`config.mk`:
```
export PLATFORM = ihp-sg13g2
export DESIGN_NAME = mainbus_arbiter
export DESIGN_NICKNAME = d
export VERILOG_FILES = /design/src/rtl/mainbus_pkg.sv /design/src/rtl/mainbus_pick.sv /design/src/rtl/mainbus_arbiter.sv
export SDC_FILE = /design/constraint.sdc
export NUM_CORES = 1
export LEC_CHECK = 0
export ABC_AREA = 1
export BUFFER_PORTS_ARGS = -buffer_cell sg13g2_buf_4
export CAP_MARGIN = 5
export CORE_UTILIZATION = 50
export CTS_BUF_LIST = sg13g2_buf_4
export DETAILED_ROUTE_END_ITERATION = 8
export GPL_ROUTABILITY_DRIVEN = 0
export PLACE_DENSITY = 0.77
export SETUP_SLACK_MARGIN = 0.05
export SYNTH_ARGS = -nofsm -noshare
export SYNTH_HDL_FRONTEND = slang
export SYNTH_HIERARCHICAL = 1
export SYNTH_SLANG_ARGS = --single-unit
```
`constraint.sdc`:
```
create_clock -name clk -period 3.7 [get_ports clk]
set_input_delay 0.37 -clock clk [delete_from_list [all_inputs] [get_ports clk]]
set_output_delay 0.37 -clock clk [all_outputs]
set_load 0.01 [all_outputs]
```
`src/rtl/mainbus_pkg.sv`:
```
// Shared types and default sizes for the main-bus arbiter slice.
// Holds the ownership state enum and the hold-counter width.
package mainbus_pkg;

    typedef enum logic {
        IDLE  = 1'b0,
        OWNED = 1'b1
    } state_t;

    localparam int DEF_NUM_SRC = 3;
    localparam int DEF_DATA_W  = 32;
    localparam int HOLD_W      = 8;

endpackage

```
`src/rtl/mainbus_pick.sv`:
```
// Combinational winner search over a request mask: lowest index, or circular from start_idx.
// Zero latency; no backpressure, found is low when the mask is empty.
module mainbus_pick
    import mainbus_pkg::*;
#(
    parameter int NUM_SRC = DEF_NUM_SRC,
    parameter int IDX_W   = (NUM_SRC > 1) ? $clog2(NUM_SRC) : 1
) (
    input  logic [NUM_SRC-1:0] req_mask,
    input  logic [IDX_W-1:0]   start_idx,
    input  logic               rr_mode,
    output logic [IDX_W-1:0]   win_idx,
    output logic               found
);

    int               cand;
    logic [IDX_W-1:0] cand_idx;

    always_comb begin
        win_idx  = '0;
        found    = 1'b0;
        cand     = 0;
        cand_idx = '0;
        for (int i = 0; i < NUM_SRC; i++) begin
            // start_idx is always < NUM_SRC, so one subtraction wraps the sum
            cand = rr_mode ? int'(start_idx) + i : i;
            if (cand >= NUM_SRC) begin
                cand = cand - NUM_SRC;
            end
            cand_idx = IDX_W'(cand);
            if (!found && req_mask[cand_idx]) begin
                found   = 1'b1;
                win_idx = cand_idx;
            end
        end
    end

endmodule

```
`src/rtl/mainbus_arbiter.sv`:
```
// Main-bus arbiter: grants one source, registers its data, bounds locked ownership to MAX_HOLD cycles.
// Latency 1 cycle request-to-grant; sources are never stalled, losers simply keep requesting.
module mainbus_arbiter
    import mainbus_pkg::*;
#(
    parameter int NUM_SRC  = DEF_NUM_SRC,
    parameter int DATA_W   = DEF_DATA_W,
    parameter int RR_EN    = 0,
    parameter int MAX_HOLD = 16
) (
    input  logic                          clk,
    input  logic                          rst,
    input  logic [NUM_SRC-1:0]            req_i,
    input  logic [NUM_SRC-1:0]            lock_i,
    input  logic [NUM_SRC*DATA_W-1:0]     data_i,
    output logic [NUM_SRC-1:0]            gnt_o,
    output logic [DATA_W-1:0]             bus_data_o,
    output logic                          bus_valid_o,
    output logic [((NUM_SRC > 1) ? $clog2(NUM_SRC) : 1)-1:0] owner_o,
    output logic                          timeout_o
);

    localparam int                IDX_W      = (NUM_SRC > 1) ? $clog2(NUM_SRC) : 1;
    localparam logic [HOLD_W-1:0] MAX_HOLD_C = HOLD_W'(MAX_HOLD);
    localparam logic [IDX_W-1:0]  LAST_IDX   = IDX_W'(NUM_SRC - 1);

    state_t              state_q, state_d;
    logic [IDX_W-1:0]    owner_q, owner_d;
    logic [IDX_W-1:0]    last_q, last_d;
    logic [HOLD_W-1:0]   hold_q, hold_d;
    logic [NUM_SRC-1:0]  gnt_q, gnt_d;
    logic [DATA_W-1:0]   data_q, data_d;
    logic                timeout_q, timeout_d;

    logic [DATA_W-1:0]   src_dat [NUM_SRC];
    logic [NUM_SRC-1:0]  pick_mask;
    logic [IDX_W-1:0]    start_idx;
    logic [IDX_W-1:0]    win_idx;
    logic                win_found;
    logic                owner_locked;
    logic                owner_keep;

    for (genvar k = 0; k < NUM_SRC; k++) begin : g_src
        assign src_dat[k] = data_i[k*DATA_W +: DATA_W];
    end

    assign start_idx    = (last_q == LAST_IDX) ? '0 : last_q + 1'b1;
    assign owner_locked = (state_q == OWNED) && req_i[owner_q] && lock_i[owner_q];
    assign owner_keep   = owner_locked && (hold_q < MAX_HOLD_C);

    // A forced release takes the expiring owner out of this edge's search only
    always_comb begin
        pick_mask = req_i;
        if (owner_locked) begin
            pick_mask[owner_q] = 1'b0;
        end
    end

    mainbus_pick #(
        .NUM_SRC (NUM_SRC),
        .IDX_W   (IDX_W)
    ) u_pick (
        .req_mask  (pick_mask),
        .start_idx (start_idx),
        .rr_mode   (RR_EN != 0),
        .win_idx   (win_idx),
        .found     (win_found)
    );

    always_comb begin
        state_d   = IDLE;
        owner_d   = '0;
        last_d    = last_q;
        hold_d    = '0;
        gnt_d     = '0;
        data_d    = '0;
        timeout_d = 1'b0;
        if (owner_keep) begin
            state_d = OWNED;
            owner_d = owner_q;
            hold_d  = hold_q + 1'b1;
            gnt_d   = gnt_q;
            data_d  = src_dat[owner_q];
        end else begin
            timeout_d = owner_locked;
            if (win_found) begin
                state_d        = OWNED;
                owner_d        = win_idx;
                last_d         = win_idx;
                hold_d         = HOLD_W'(1);
                gnt_d[win_idx] = 1'b1;
                data_d         = src_dat[win_idx];
            end
        end
    end

    always_ff @(posedge clk) begin
        if (rst) begin
            state_q   <= IDLE;
            owner_q   <= '0;
            last_q    <= LAST_IDX;
            hold_q    <= '0;
            gnt_q     <= '0;
            data_q    <= '0;
            timeout_q <= 1'b0;
        end else begin
            state_q   <= state_d;
            owner_q   <= owner_d;
            last_q    <= last_d;
            hold_q    <= hold_d;
            gnt_q     <= gnt_d;
            data_q    <= data_d;
            timeout_q <= timeout_d;
        end
    end

    assign gnt_o       = gnt_q;
    assign bus_data_o  = data_q;
    assign bus_valid_o = (state_q == OWNED);
    assign owner_o     = owner_q;
    assign timeout_o   = timeout_q;

endmodule

```
Word-level counts from Yosys, hierarchy flattened
Cells that the tools add are included.
{"block": "totals", "input_bits": 104, "output_inout_bits": 39, "ff_bits": 47}
{"block": "classes", "muxes": 28, "n_addsub": 1, "order_cmp": 7, "reduce_logical": 10, "bitwise_logic": 4}
{"operator": "two-way mux 32 bit", "n": 6}
{"operator": "binary-select mux 32 bit (select 2 bit)", "n": 2}
{"operator": "two-way mux 1 bit", "n": 11}
{"operator": "adder 8 x 1 -> 8 bit (second input constant)", "n": 1}
{"operator": "less-than comparator 8 x 5 -> 1 bit (second input constant)", "n": 1}
{"operator": "two-way mux 8 bit", "n": 1}
{"operator": "logical AND 1 bit", "n": 7}
{"operator": "greater-or-equal comparator 3 bit (second input constant)", "n": 2}
{"operator": "less-than comparator 2 x 3 -> 1 bit (second input constant)", "n": 2}
{"operator": "two-way mux 3 bit", "n": 2}
{"operator": "inverter 2 -> 3 bit", "n": 2}
{"operator": "binary-select mux 1 bit (select 2 bit)", "n": 2}
{"operator": "demux 1 bit (select 2 bit)", "n": 2}
{"operator": "greater-or-equal comparator 2 x 1 -> 1 bit (second input constant)", "n": 2}
{"operator": "two-way mux 2 bit", "n": 2}
{"operator": "AND 3 bit", "n": 1}
{"operator": "inverter 3 bit", "n": 1}
{"operator": "logical NOT 1 bit", "n": 2}
{"operator": "OR reduction 2 bit", "n": 1}

Logic depth before layout (Yosys ltp)
Gate-level depths: netlist of the first run.
{"block": "logic_depth", "ltp_word": 20, "ltp_mapped": 20, "mapped_depth_nobuf": 18}

Hierarchy
The synthesis of the first run kept the hierarchy.
{"module": "mainbus_arbiter", "cells_each": 504, "instances": 1, "seq_area_each_um2": 2400.5, "area_per_inst_um2": 6123.6}
{"module": "mainbus_pick", "cells_each": 31, "instances": 1, "seq_area_each_um2": 0.0, "area_per_inst_um2": 270.3}

Worst setup path before layout of the first run
OpenSTA, ideal clock, no wires.
{"block": "synth_path", "path_kind": "input -> register", "start": "input lock_i[2]", "end": "register data_q[6], in the netlist bus_data_o[6]", "path_buffers": 2, "cell_stages": 17, "arrival_ns": 1.700, "t_required_ns": 3.574, "path_slack_ns": 1.874, "setup_time_ns": 0.126, "path_cell_list": "nand3_1 > nand2_1 > nor2b_1 > nor2b_2 > a21oi_1 > nand3_1 > nand3_1 > nor2_2 > nand3_1 > nand2_1 > nor2b_1 > buf_1 > buf_1 > nand2_1 > nand3_1 > nand3_1 > a21oi_1"}
{"block": "synth_between", "elab_chain_len": 17, "word_cells_on_any_way": 20, "classes_between": "mux: 13; bitwise: 1; reduce/logical: 6"}
{"item": "start: declaration", "line": "mainbus_arbiter.sv:14", "rtl": "input logic [NUM_SRC-1:0] lock_i,"}
{"item": "binary-select mux 1 bit (select 2 bit) *", "line": "mainbus_arbiter.sv:48", "rtl": "assign owner_locked = (state_q == OWNED) && req_i[owner_q] && lock_i[owner_q];"}
{"item": "two-way mux 1 bit (not written as such) *", "line": "mainbus_arbiter.sv:48"}
{"item": "logical AND 1 bit *", "line": "mainbus_arbiter.sv:48"}
{"item": "two-way mux 3 bit *", "line": "mainbus_arbiter.sv:54", "rtl": "if (owner_locked) begin"}
{"item": "net pick_mask[0]", "line": "mainbus_arbiter.sv:36", "rtl": "logic [NUM_SRC-1:0] pick_mask;"}
{"item": "two-way mux 1 bit *", "line": "mainbus_pick.sv:31", "rtl": "if (!found && req_mask[cand_idx]) begin"}
{"item": "logical NOT 1 bit", "line": "mainbus_pick.sv:31"}
{"item": "logical AND 1 bit", "line": "mainbus_pick.sv:31"}
{"item": "(+2 left out)"}
{"item": "logical AND 1 bit *", "line": "mainbus_pick.sv:31"}
{"item": "two-way mux 2 bit *", "line": "mainbus_pick.sv:31"}
{"item": "net win_idx[1]", "line": "mainbus_arbiter.sv:38", "rtl": "logic [IDX_W-1:0] win_idx;"}
{"item": "inverter 2 -> 3 bit (not written as such) *", "line": "mainbus_arbiter.sv:92", "rtl": "data_d = src_dat[win_idx];"}
{"item": "binary-select mux 32 bit (select 2 bit) *", "line": "mainbus_arbiter.sv:92"}
{"item": "two-way mux 32 bit (not written as such) * (2 in series)", "line": "mainbus_arbiter.sv:92"}
{"item": "two-way mux 32 bit *", "line": "mainbus_arbiter.sv:86", "rtl": "if (win_found) begin"}
{"item": "two-way mux 32 bit *", "line": "mainbus_arbiter.sv:78", "rtl": "if (owner_keep) begin"}
{"item": "end signal: assignment", "line": "mainbus_arbiter.sv:112", "rtl": "data_q <= data_d;"}
{"item": "end: declaration", "line": "mainbus_arbiter.sv:32", "rtl": "logic [DATA_W-1:0] data_q, data_d;"}
Mark *: on every way through the listed nets, which the timed path passes. The rest lies on a longest branch. The select of a mux whose other input is x is not followed.
A chain may end at the register's enable or synchronous reset.

Final worst setup path of the first run
{"block": "layout_path", "start": "register owner_q[1], in the netlist owner_o[1]", "end": "register data_q[30], in the netlist bus_data_o[30]"}
{"block": "layout_between", "word_cells_on_any_way": 34, "classes_between": "order compare: 2; mux: 20; bitwise: 4; reduce/logical: 8"}
{"item": "start: declaration", "line": "mainbus_arbiter.sv:28", "rtl": "logic [IDX_W-1:0] owner_q, owner_d;"}
{"item": "start signal: assignment", "line": "mainbus_arbiter.sv:108", "rtl": "owner_q <= owner_d;"}
{"item": "less-than comparator 2 x 3 -> 1 bit (not written as such) / greater-or-equal comparator 2 x 1 -> 1 bit (equally long branches)", "line": "mainbus_arbiter.sv:55", "rtl": "pick_mask[owner_q] = 1'b0;"}
{"item": "logical AND 1 bit (not written as such)", "line": "mainbus_arbiter.sv:55"}
{"item": "two-way mux 1 bit (not written as such)", "line": "mainbus_arbiter.sv:55"}
{"item": "demux 1 bit (select 2 bit)", "line": "mainbus_arbiter.sv:55"}
{"item": "inverter 3 bit (no source line)"}
{"item": "AND 3 bit (no source line)"}
{"item": "two-way mux 3 bit *", "line": "mainbus_arbiter.sv:54"}
{"item": "net pick_mask[2]", "line": "mainbus_arbiter.sv:36"}
{"item": "logical AND 1 bit *", "line": "mainbus_pick.sv:31"}
{"item": "two-way mux 2 bit *", "line": "mainbus_pick.sv:31"}
{"item": "net win_idx[1]", "line": "mainbus_arbiter.sv:38"}
{"item": "inverter 2 -> 3 bit (not written as such) *", "line": "mainbus_arbiter.sv:92"}
{"item": "binary-select mux 32 bit (select 2 bit) *", "line": "mainbus_arbiter.sv:92"}
{"item": "two-way mux 32 bit (not written as such) * (2 in series)", "line": "mainbus_arbiter.sv:92"}
{"item": "two-way mux 32 bit *", "line": "mainbus_arbiter.sv:86"}
{"item": "two-way mux 32 bit *", "line": "mainbus_arbiter.sv:78"}
Marks and branches as above.

==> results.cfg, run 1 <==
[critical_path]
worstSetupEndpointType = flip-flop
crit_fanout = 8
crit_required_ns = 3.79
start_kind = flip-flop
critPathArrivalTime_ns = 2.48
crit_type = reg2reg

[power]
ir_drop_mv = 7.334
power_uw = 1595
p_per_area_nw_per_um2 = 177.7
p_leak_uw = 0.2659

[clocking]
root_buffer = buf_4
cts_setup_buffers = 0
cts.sinks = 49
path_clk_slew_ns = 0.05
htree_levels = 3
cts_resized = 0
cts_tree = done
cts_hold_buffers = 0
cts-buffers-inserted = 9
insertion_delay_ns = 0.23
cts_max_path_buffers = 2

[cells_and_area]
areaGrowthSynthToFinish_pct = 40.35
final_nets = 853
fillCellCount = 652
antennaDiodeCount = 0
final_core_util_pct = 72.58
drive_gt1_share_pct = 21.88

[global_routing]
track_usage_pct = 10.76
grt_max_degree = 9
grt_pass1_wl_um = 27140
antenna_found_initial = 0
grt_overflow = 0
grt_pass1_vias = 4110

[floorplanning]
fp.coreArea_sq_um = 12370
ioPinCount = 143
taps = 0
rows = 29
start_util_pct = 51.71
dieArea_sq_um = 21930
fp.dieW_um = 148.1
die_h_um = 148.1

[timing]
clock_skew_ns = 0.007183
drv_fanout = 0
setup_violations = 0
worst_slew_pin_slew_ns = 0.3452
hold_viol = 0
rsz0062_at_grt = false
slew_violations = 0
setup_tns_ns = 0
max_freq_ghz = 0.4197
holdWs_ns = 0.2949
fin_crit_ns = 2.383
period_share_pct = 64.39
max_slew_margin_pct = 86.23

[synthesis]
synth_most_common_cell = nand2_1
synth_common_cells = nand2_1, nand3_1, dfrbpq_1
yosysUniqueCellTypes = 28
seq_area_frac_synth_pct = 37.54
synth.avg_cell_area_sq_um = 11.95
ys.flop_type = dfrbpq_1
synth-seq-cells = 49
syn_inst = 535
synth_top_area_share_pct = 37.54
ys.warnings.count = 4
synth.top_cells.by_area = dfrbpq_1, nand2_1, nand3_1
syn_area_sq_um = 6394
synth_top_cell_by_area = dfrbpq_1

[drt]
wl_per_cell_um = 22.80
first_pass_iters = 4
drc_errors = 0
drtAntennaViolNets = 0
vias_per_cell = 5.448
dr.first_iter.drc_count = 316
drt_wl_total_um = 17190
vias = 4108

[run_status]
status = complete, no violations

[placement]
hpwl_um = 14350
io_buffers = 142

[flow_run]
maxCapViolCount = 0

[hold_path]
hold_path.class = reg2reg
power breakdown:
group | internal (uW) | switching (uW)
Clock | 95.6 | 126
Sequential | 817 | 20.7
Combinational | 251 | 284
layout by cell type (no fill, tap or decap):
cell type  synthesis  final
nand2_1          229    229
buf_4              3    151
nand3_1          109    109
dfrbpq_1          49     49
tiehi              1     49
buf_1             28     47
a21oi_1           36     36
inv_1             15     22
nor2_1            14     14
nor2b_1            9      9
o21ai_1            7      7
tielo              1      5
nor2_2             3      3
a221oi_1           3      3
nand2_2            3      3
nor3_1             3      3
inv_2              3      3
nor2b_2            2      2
and2_1             2      2
nand2b_1           2      2
nor4_1             1      1
inv_8              1      1
xnor2_1            1      1
a21oi_2            1      1
nor3_2             1      1
nand4_1            1      1
metal layers:
layer / routed length [um] / GRT usage [%]
Metal2: 9472 / 28.51
Metal3: 6872 / 15.50
Metal4: 849 / 0.6507
Metal5: 0 / 0
layout make-up:
| class | instances | area (sq um) | area share (%) |
|---|---|---|---|
| tie cells | 54 | 391.9 | 4.367 |
| repair buffers | 189 | 2402 | 26.77 |
| clock buffers | 9 | 130.6 | 1.456 |
| inverters | 19 | 121.6 | 1.355 |
| clock inverters | 7 | 38.10 | 0.4246 |
| flip-flops and latches | 49 | 2400 | 26.75 |
| multi-input cells | 427 | 3489 | 38.88 |
state kept, by name (all words and copies together), names as in the netlist:
| register | count |
|---|---|
| last_q | 2 |
| owner_o | 2 |
| timeout_o | 1 |
| hold_q | 8 |
| gnt_o | 3 |
| bus_valid_o | 1 |
| bus_data_o | 32 |
metrics by stage:
stage	std cells	area, sq um	setup WS (ns)
global route	754	8974	1.057
CTS	754	8974	1.334
detailed placement	738	8805	1.253
global placement	738	8805	1.428
floorplan	587	6771	1.874
finish	754	8974	1.317
worst max-delay path, stage by stage, from the launching register on:
cell      delay, ns
dfrbpq_1       0.26
inv_1          0.09
nor2_1         0.29
a21oi_1        0.20
nor2_1         0.11
nor3_2         0.06
nand3_1        0.05
nand2_1        0.11
nor2_1         0.30
buf_1          0.23
buf_1          0.20
nand2_1        0.08
nand3_1        0.06
nand3_1        0.08
a21oi_1        0.11
cells by family after synthesis:
family | after synthesis | share of synthesized area (%)
other | 2 | 0.2270
xor gates and xnor gates | 1 | 0.2270
AOI/OAI and AO/OA | 47 | 7.009
DFF | 49 | 37.54
and+or+nand+nor | 379 | 47.33
buffers and inverters | 57 | 7.662
path summary, 6_finish.rpt:
check	startpoint	to	slack, ns	cells past startpoint
max	owner_o[1]	bus_data_o[30]	1.32	14
min	hold_q[3]	hold_q[4]	0.29	2
max reg2reg	owner_o[1]	bus_data_o[30]	1.32	14
min reg2reg	hold_q[3]	hold_q[4]	0.29	2
Note: power is estimated with default switching activity, not from simulation.
==> inputs of run 2 (changes only) <==
Settings changed: ABC_AREA 1 to 0, CORE_UTILIZATION 50 to 47, PLACE_DENSITY 0.77 to 0.78.
Clock period 3.7 ns to 2.13 ns, I/O delays scaled along.
==> run 2 against run 1 <==
Net effect: combinational power is 2% higher; hold slack got worse by 0.17 ns; area after synthesis down 6.9%; sequential share of layout area grew 0.92 points; first-iteration DRC count shrank 3.8%; critical path depth is 1 lower; utilization down 1.8 points.
==> results.cfg, run 2 <==
[run_status]
status = complete, no violations

[cells_and_area]
instances_no_fill = 583
mostFrequentLayoutCell = buf_4
multi_input_area_sq_um = 3175
antennaDiodeCount = 0
areaGrowthSynthToFinish_pct = 45.76
drive_gt1_share_pct = 29.50
final_nets = 682
fillCellCount = 577
most-common-layout-cells = buf_4, mux2_1, a22oi_1, dfrbpq_1, tiehi
seqCellArea_sq_um = 2400
largest_reg_flops = 32

[synthesis]
synth_compound_area_share_pct = 18.93
synth_xor_area_share_pct = 0.7320
ys.warnings.count = 4
synth_common_cells = mux2_1, a22oi_1, dfrbpq_1
synth.top_cells.by_area = dfrbpq_1, mux2_1, a22oi_1
synth.avg_cell_area_sq_um = 17.00
synth_comb_area_leader = multiplexers
ys.flop_type = dfrbpq_1
yosysUniqueCellTypes = 30
synth_top_cell_by_area = dfrbpq_1
synth_most_common_cell = mux2_1
seq_area_frac_synth_pct = 40.35
synth_top_area_share_pct = 40.35
muxShareOfSynthArea_pct = 20.77
synth-seq-cells = 49
syn_inst = 350
syn_area_sq_um = 5951
yosys.area_share.simple_pct = 12.75

[global_routing]
track_usage_pct = 9.555
grt_pass1_vias = 3306
grt_pass1_wl_um = 23360
antenna_found_initial = 0
grt_max_degree = 9
grt_overflow = 0

[clocking]
cts_hold_buffers = 0
cts_tree = done
cts-buffers-inserted = 9
insertion_delay_ns = 0.24
root_buffer = buf_4
htree_levels = 3
cts_max_path_buffers = 2
cts.sinks = 49
path_clk_slew_ns = 0.05

[floorplanning]
dieArea_sq_um = 21760
start_util_pct = 48.54
rows = 29
fp.dieW_um = 147.5
fp.coreArea_sq_um = 12260
ioPinCount = 143
die_h_um = 147.5
taps = 0

[critical_path]
crit_type = reg2reg
crit_buf_inv = 3
slowest_stage = dfrbpq_1
crit_fanout = 6
path_delay_family = multiplexers
start_kind = flip-flop
crit_required_ns = 2.25
slowest_delay_ns = 0.21
worstSetupEndpointType = flip-flop
critPathArrivalTime_ns = 2.06
path_cells = mux2_1 -> mux2_2 -> and2_2 -> nand3_1 -> and2_1 -> nand2b_2 -> a221oi_1 -> buf_2 -> buf_4 -> buf_4 -> mux2_1 -> a22oi_1 -> o21ai_1

[timing]
fin_crit_ns = 1.938
drv_fanout = 0
setup_tns_ns = 0
max_freq_ghz = 0.5161
hold_viol = 0
slew_violations = 0
clock_skew_ns = 0.007930
rsz0062_at_grt = true
max_slew_margin_pct = 90.33
period_share_pct = 90.96
setup_violations = 0
worst_slew_pin_slew_ns = 0.2425

[drt]
first_pass_iters = 4
wl_per_cell_um = 26.41
drc_errors = 0
drt_wl_total_um = 15400
dr.first_iter.drc_count = 304
drtAntennaViolNets = 0
vias_per_cell = 5.702
vias = 3324

[placement]
io_buffers = 142
place_inst = 561
hpwl_um = 12900

[power]
p_leak_uw = 0.2915
p_per_area_nw_per_um2 = 262.2
ir_drop_mv = 3.319

[hold_path]
hold_path.class = in2reg

[flow_run]
maxCapViolCount = 0
[run 2: layout make-up]
class	count	area share, %
clock buffers	9	1.506
clock inverters	7	0.4392
inverters	8	0.5020
multi-input cells	261	36.60
flip-flops and latches	49	27.67
tie cells	55	4.602
repair buffers	194	28.68
[run 2: final timing paths]
path | cells after the start | end | from | slack, ns
setup / recovery | 13 | bus_data_o[28] | owner_o[0] | 0.19
hold / removal | 2 | last_q[0] | rst | 0.12
setup reg to reg | 13 | bus_data_o[28] | owner_o[0] | 0.19
hold reg to reg | 2 | hold_q[4] | hold_q[3] | 0.30
[run 2: cells by family after synthesis]
family	after synthesis
buffers and inverters	38
xor gates and xnor gates	3
other	2
AOI/OAI and AO/OA	111
muxes	68
and+or+nand+nor	79
DFF	49
[run 2: power by group]
group | total (uW) | internal [uW] | switching (uW)
Clock | 386 | 166 | 220
Combinational | 546 | 330 | 216
Sequential | 1340 | 1320 | 18.9
[run 2: timing repair]
action	CTS	global route
setup buffers	2	4
gates resized for setup	1	13
setup endpoints to repair	2	31
pin swaps	0	1
[run 2: stage by stage]
step | power, uW | hold WS (ns) | setup slack [ns] | util [%] | area, sq um
6_report | 2275 | 0.1242 | 0.1925 | 70.76 | 8675
4_1_cts | 2276 | 0.1158 | 0.06253 | 70.16 | 8602
5_1_grt | 2371 | 0.1047 | 0.01617 | 70.76 | 8675
3_3_place_gp | 1880 | 0.2783 | 0.1207 | 68.65 | 8417
3_5_place_dp | 1892 | 0.2937 | 0.01931 | 68.65 | 8417
2_1_floorplan | 1644 | 0.2700 | 0.2319 | - | 6336
[run 2: worst register-to-register path, delay by kind of cell, from the launching register on]
kind | cells | stage delay [ns]
mux | 3 | 0.45
compound gates | 3 | 0.36
buf+inv | 3 | 0.37
simple gates | 4 | 0.43
flops | 1 | 0.21
[run 2: layer usage]
metal	track usage, %	vias up	wire, um
Metal1	-	1743	-
Metal2	26.49	1462	8557
Metal3	12.67	119	5908
Metal4	0.8696	0	932
Metal5	0	-	0
==> inputs of run 3 (changes only) <==
Settings changed: CORE_UTILIZATION 47 to 52, PLACE_DENSITY 0.78 to 0.81.
Clock period 2.13 ns to 2.05 ns, I/O delays scaled along.
==> run 3 against run 2 <==
Net effect: fmax is 0.76% lower; setup slack worse by 0.095 ns; non-clock buffer count is 4 higher; count of clock-buffer cells in the layout stayed put; critical path depth stayed put; register-to-register slack worse by 0.09 ns; global-route usage is 0.97 points higher; via count is 2.9% higher; largest power group unchanged; highest routed layer is now Metal5.
==> results.cfg, run 3 (synthesis gave the netlist of run 2 again) <==
[drt]
topRoutingLayerUsed = Metal5
first_pass_iters = 4
dr.first_iter.drc_count = 278
drt_wl_total_um = 15710
vias = 3420
wl_metal4_um = 986
vias_per_cell = 5.826
drtAntennaViolNets = 0
wl_metal3_um = 6186
drc_errors = 0
wl_per_cell_um = 26.76
wl_metal2_um = 8499

[critical_path]
critPathArrivalTime_ns = 2.06
crit_buf_inv = 2
slowest_delay_ns = 0.22
crit_fanout = 6
r2r_cells = 13
start_kind = flip-flop
slowest_stage = a221oi_1
worstSetupEndpointType = flip-flop
crit_top_cell = mux2_1
crit_type = reg2reg
path_cells = mux2_1 -> mux2_1 -> and2_2 -> nand3_1 -> and2_2 -> nand2b_2 -> a221oi_1 -> buf_4 -> buf_8 -> mux2_1 -> a22oi_1 -> nand3b_1 -> a21oi_2
crit_required_ns = 2.16
crit_cells = 13
path_delay_family = simple AND/OR/NAND/NOR gates

[clocking]
cts_tree = done
insertion_delay_ns = 0.23
root_buffer = buf_4
path_clk_slew_ns = 0.05
cts-buffers-inserted = 9
htree_levels = 3
cts.sinks = 49
cts_max_path_buffers = 2

[global_routing]
grt_overflow = 0
grt_pass1_wl_um = 23620
grt_max_degree = 9
antenna_found_initial = 0
grt_pass1_vias = 3409
track_usage_pct = 10.53

[timing]
period_share_pct = 95.24
worst_slew_pin_slew_ns = 0.2386
fin_crit_ns = 1.952
setup_violations = 0
max_slew_margin_pct = 90.48
holdWs_ns = 0.1338
setup_tns_ns = 0
slew_violations = 0
hold_viol = 0
timing.final.ws_setup_ns = 0.09764
rsz0062_at_grt = true
max_freq_ghz = 0.5122
drv_fanout = 0
clock_skew_ns = 0.008290

[power]
power.share.clock_pct = 16.5
swShare_pct = 19.97
p_per_area_nw_per_um2 = 270.6
p_leak_uw = 0.2060
power.internal_uw = 1905
power_uw = 2381
seq_power_share_pct = 58.6
p_switching_uw = 475.5
combinationalPowerShare_pct = 25.0
ir_drop_mv = 5.562

[hold_path]
hold_path.class = in2reg
min_path_cells = 2

[flow_run]
maxCapViolCount = 0

[cells_and_area]
fillCellCount = 453
largest_reg_flops = 32
mostFrequentLayoutCell = buf_4
most-common-layout-cells = buf_4, mux2_1, a22oi_1, tiehi, dfrbpq_1
drive_gt1_share_pct = 30.32
final_nets = 686
antennaDiodeCount = 0
areaGrowthSynthToFinish_pct = 47.84

[floorplanning]
ioPinCount = 143
start_util_pct = 54.72
fp.dieW_um = 142.0
die_h_um = 142.0
fp.coreArea_sq_um = 10880
rows = 27
taps = 0
dieArea_sq_um = 20160

[run_status]
status = complete, no violations

[placement]
hpwl_um = 13010
place_ws_ns = -0.02555
io_buffers = 142
run 3: cell types whose count changed in the layout (fill, tap and decap cells not counted), sizes merged:
cell	previous run	this run
buf	203	207
run 3: path summary, 6_finish.rpt:
| kind | startpoint | to | slack (ns) |
|---|---|---|---|
| worst min-delay path | rst | owner_o[1] | 0.13 |
| worst min register to register | gnt_o[2] | gnt_o[2] | 0.31 |
| worst max register to register | owner_o[0] | bus_data_o[9] | 0.1 |
| worst max-delay path | owner_o[0] | bus_data_o[9] | 0.1 |
run 3: repair_timing:
| action | 4_1_cts | 5_1_grt |
|---|---|---|
| setup endpoints to repair | 28 | 33 |
| setup buffers | 1 | 10 |
| pin swaps | 1 | 7 |
| gates cloned | 0 | 0 |
| hold buffers | 0 | 0 |
| resized for setup | 9 | 16 |
run 3: layout make-up:
type | instances | area [sq um] | share of cell area (%)
inverter | 8 | 43.55 | 0.4949
multi-input combinational | 261 | 3192 | 36.28
sequential | 49 | 2402 | 27.30
tie | 55 | 399.2 | 4.537
timing repair buffer | 198 | 2593 | 29.47
clock inverter | 7 | 38.10 | 0.4331
clock buffer | 9 | 130.6 | 1.485
run 3: power by group through the flow:
stage	Sequential (uW)	Clock [uW]	Combinational, uW
after floorplan	1420	0	286
after global routing	1400	444	638
after detailed placement	1410	0	559
final	1390	392	594
after global placement	1410	0	545
after CTS	1390	406	567
run 3: per-stage QoR:
stage	instances	util [%]	instance area, sq um
6_report	587	80.90	8798
5_1_grt	587	80.90	8798
4_1_cts	577	79.26	8620
3_5_place_dp	560	77.36	8413
3_3_place_gp	560	77.36	8413
2_1_floorplan	403	-	6336
run 3: metal layers:
metal / track usage [%] / vias up
Metal5: 0 / -
Metal4: 0.5538 / 5
Metal1: - / 1756
Metal3: 14.53 / 168
Metal2: 28.75 / 1491
run 3: worst register-to-register path: stages, from the launching register on:
cell and delay (ns):
dfrbpq_2 0.21, mux2_1 0.15, mux2_1 0.13, and2_2 0.14, nand3_1 0.08, and2_2 0.12, nand2b_2 0.10, a221oi_1 0.22
buf_4 0.19, buf_8 0.09, mux2_1 0.15, a22oi_1 0.08, nand3b_1 0.10, a21oi_2 0.06
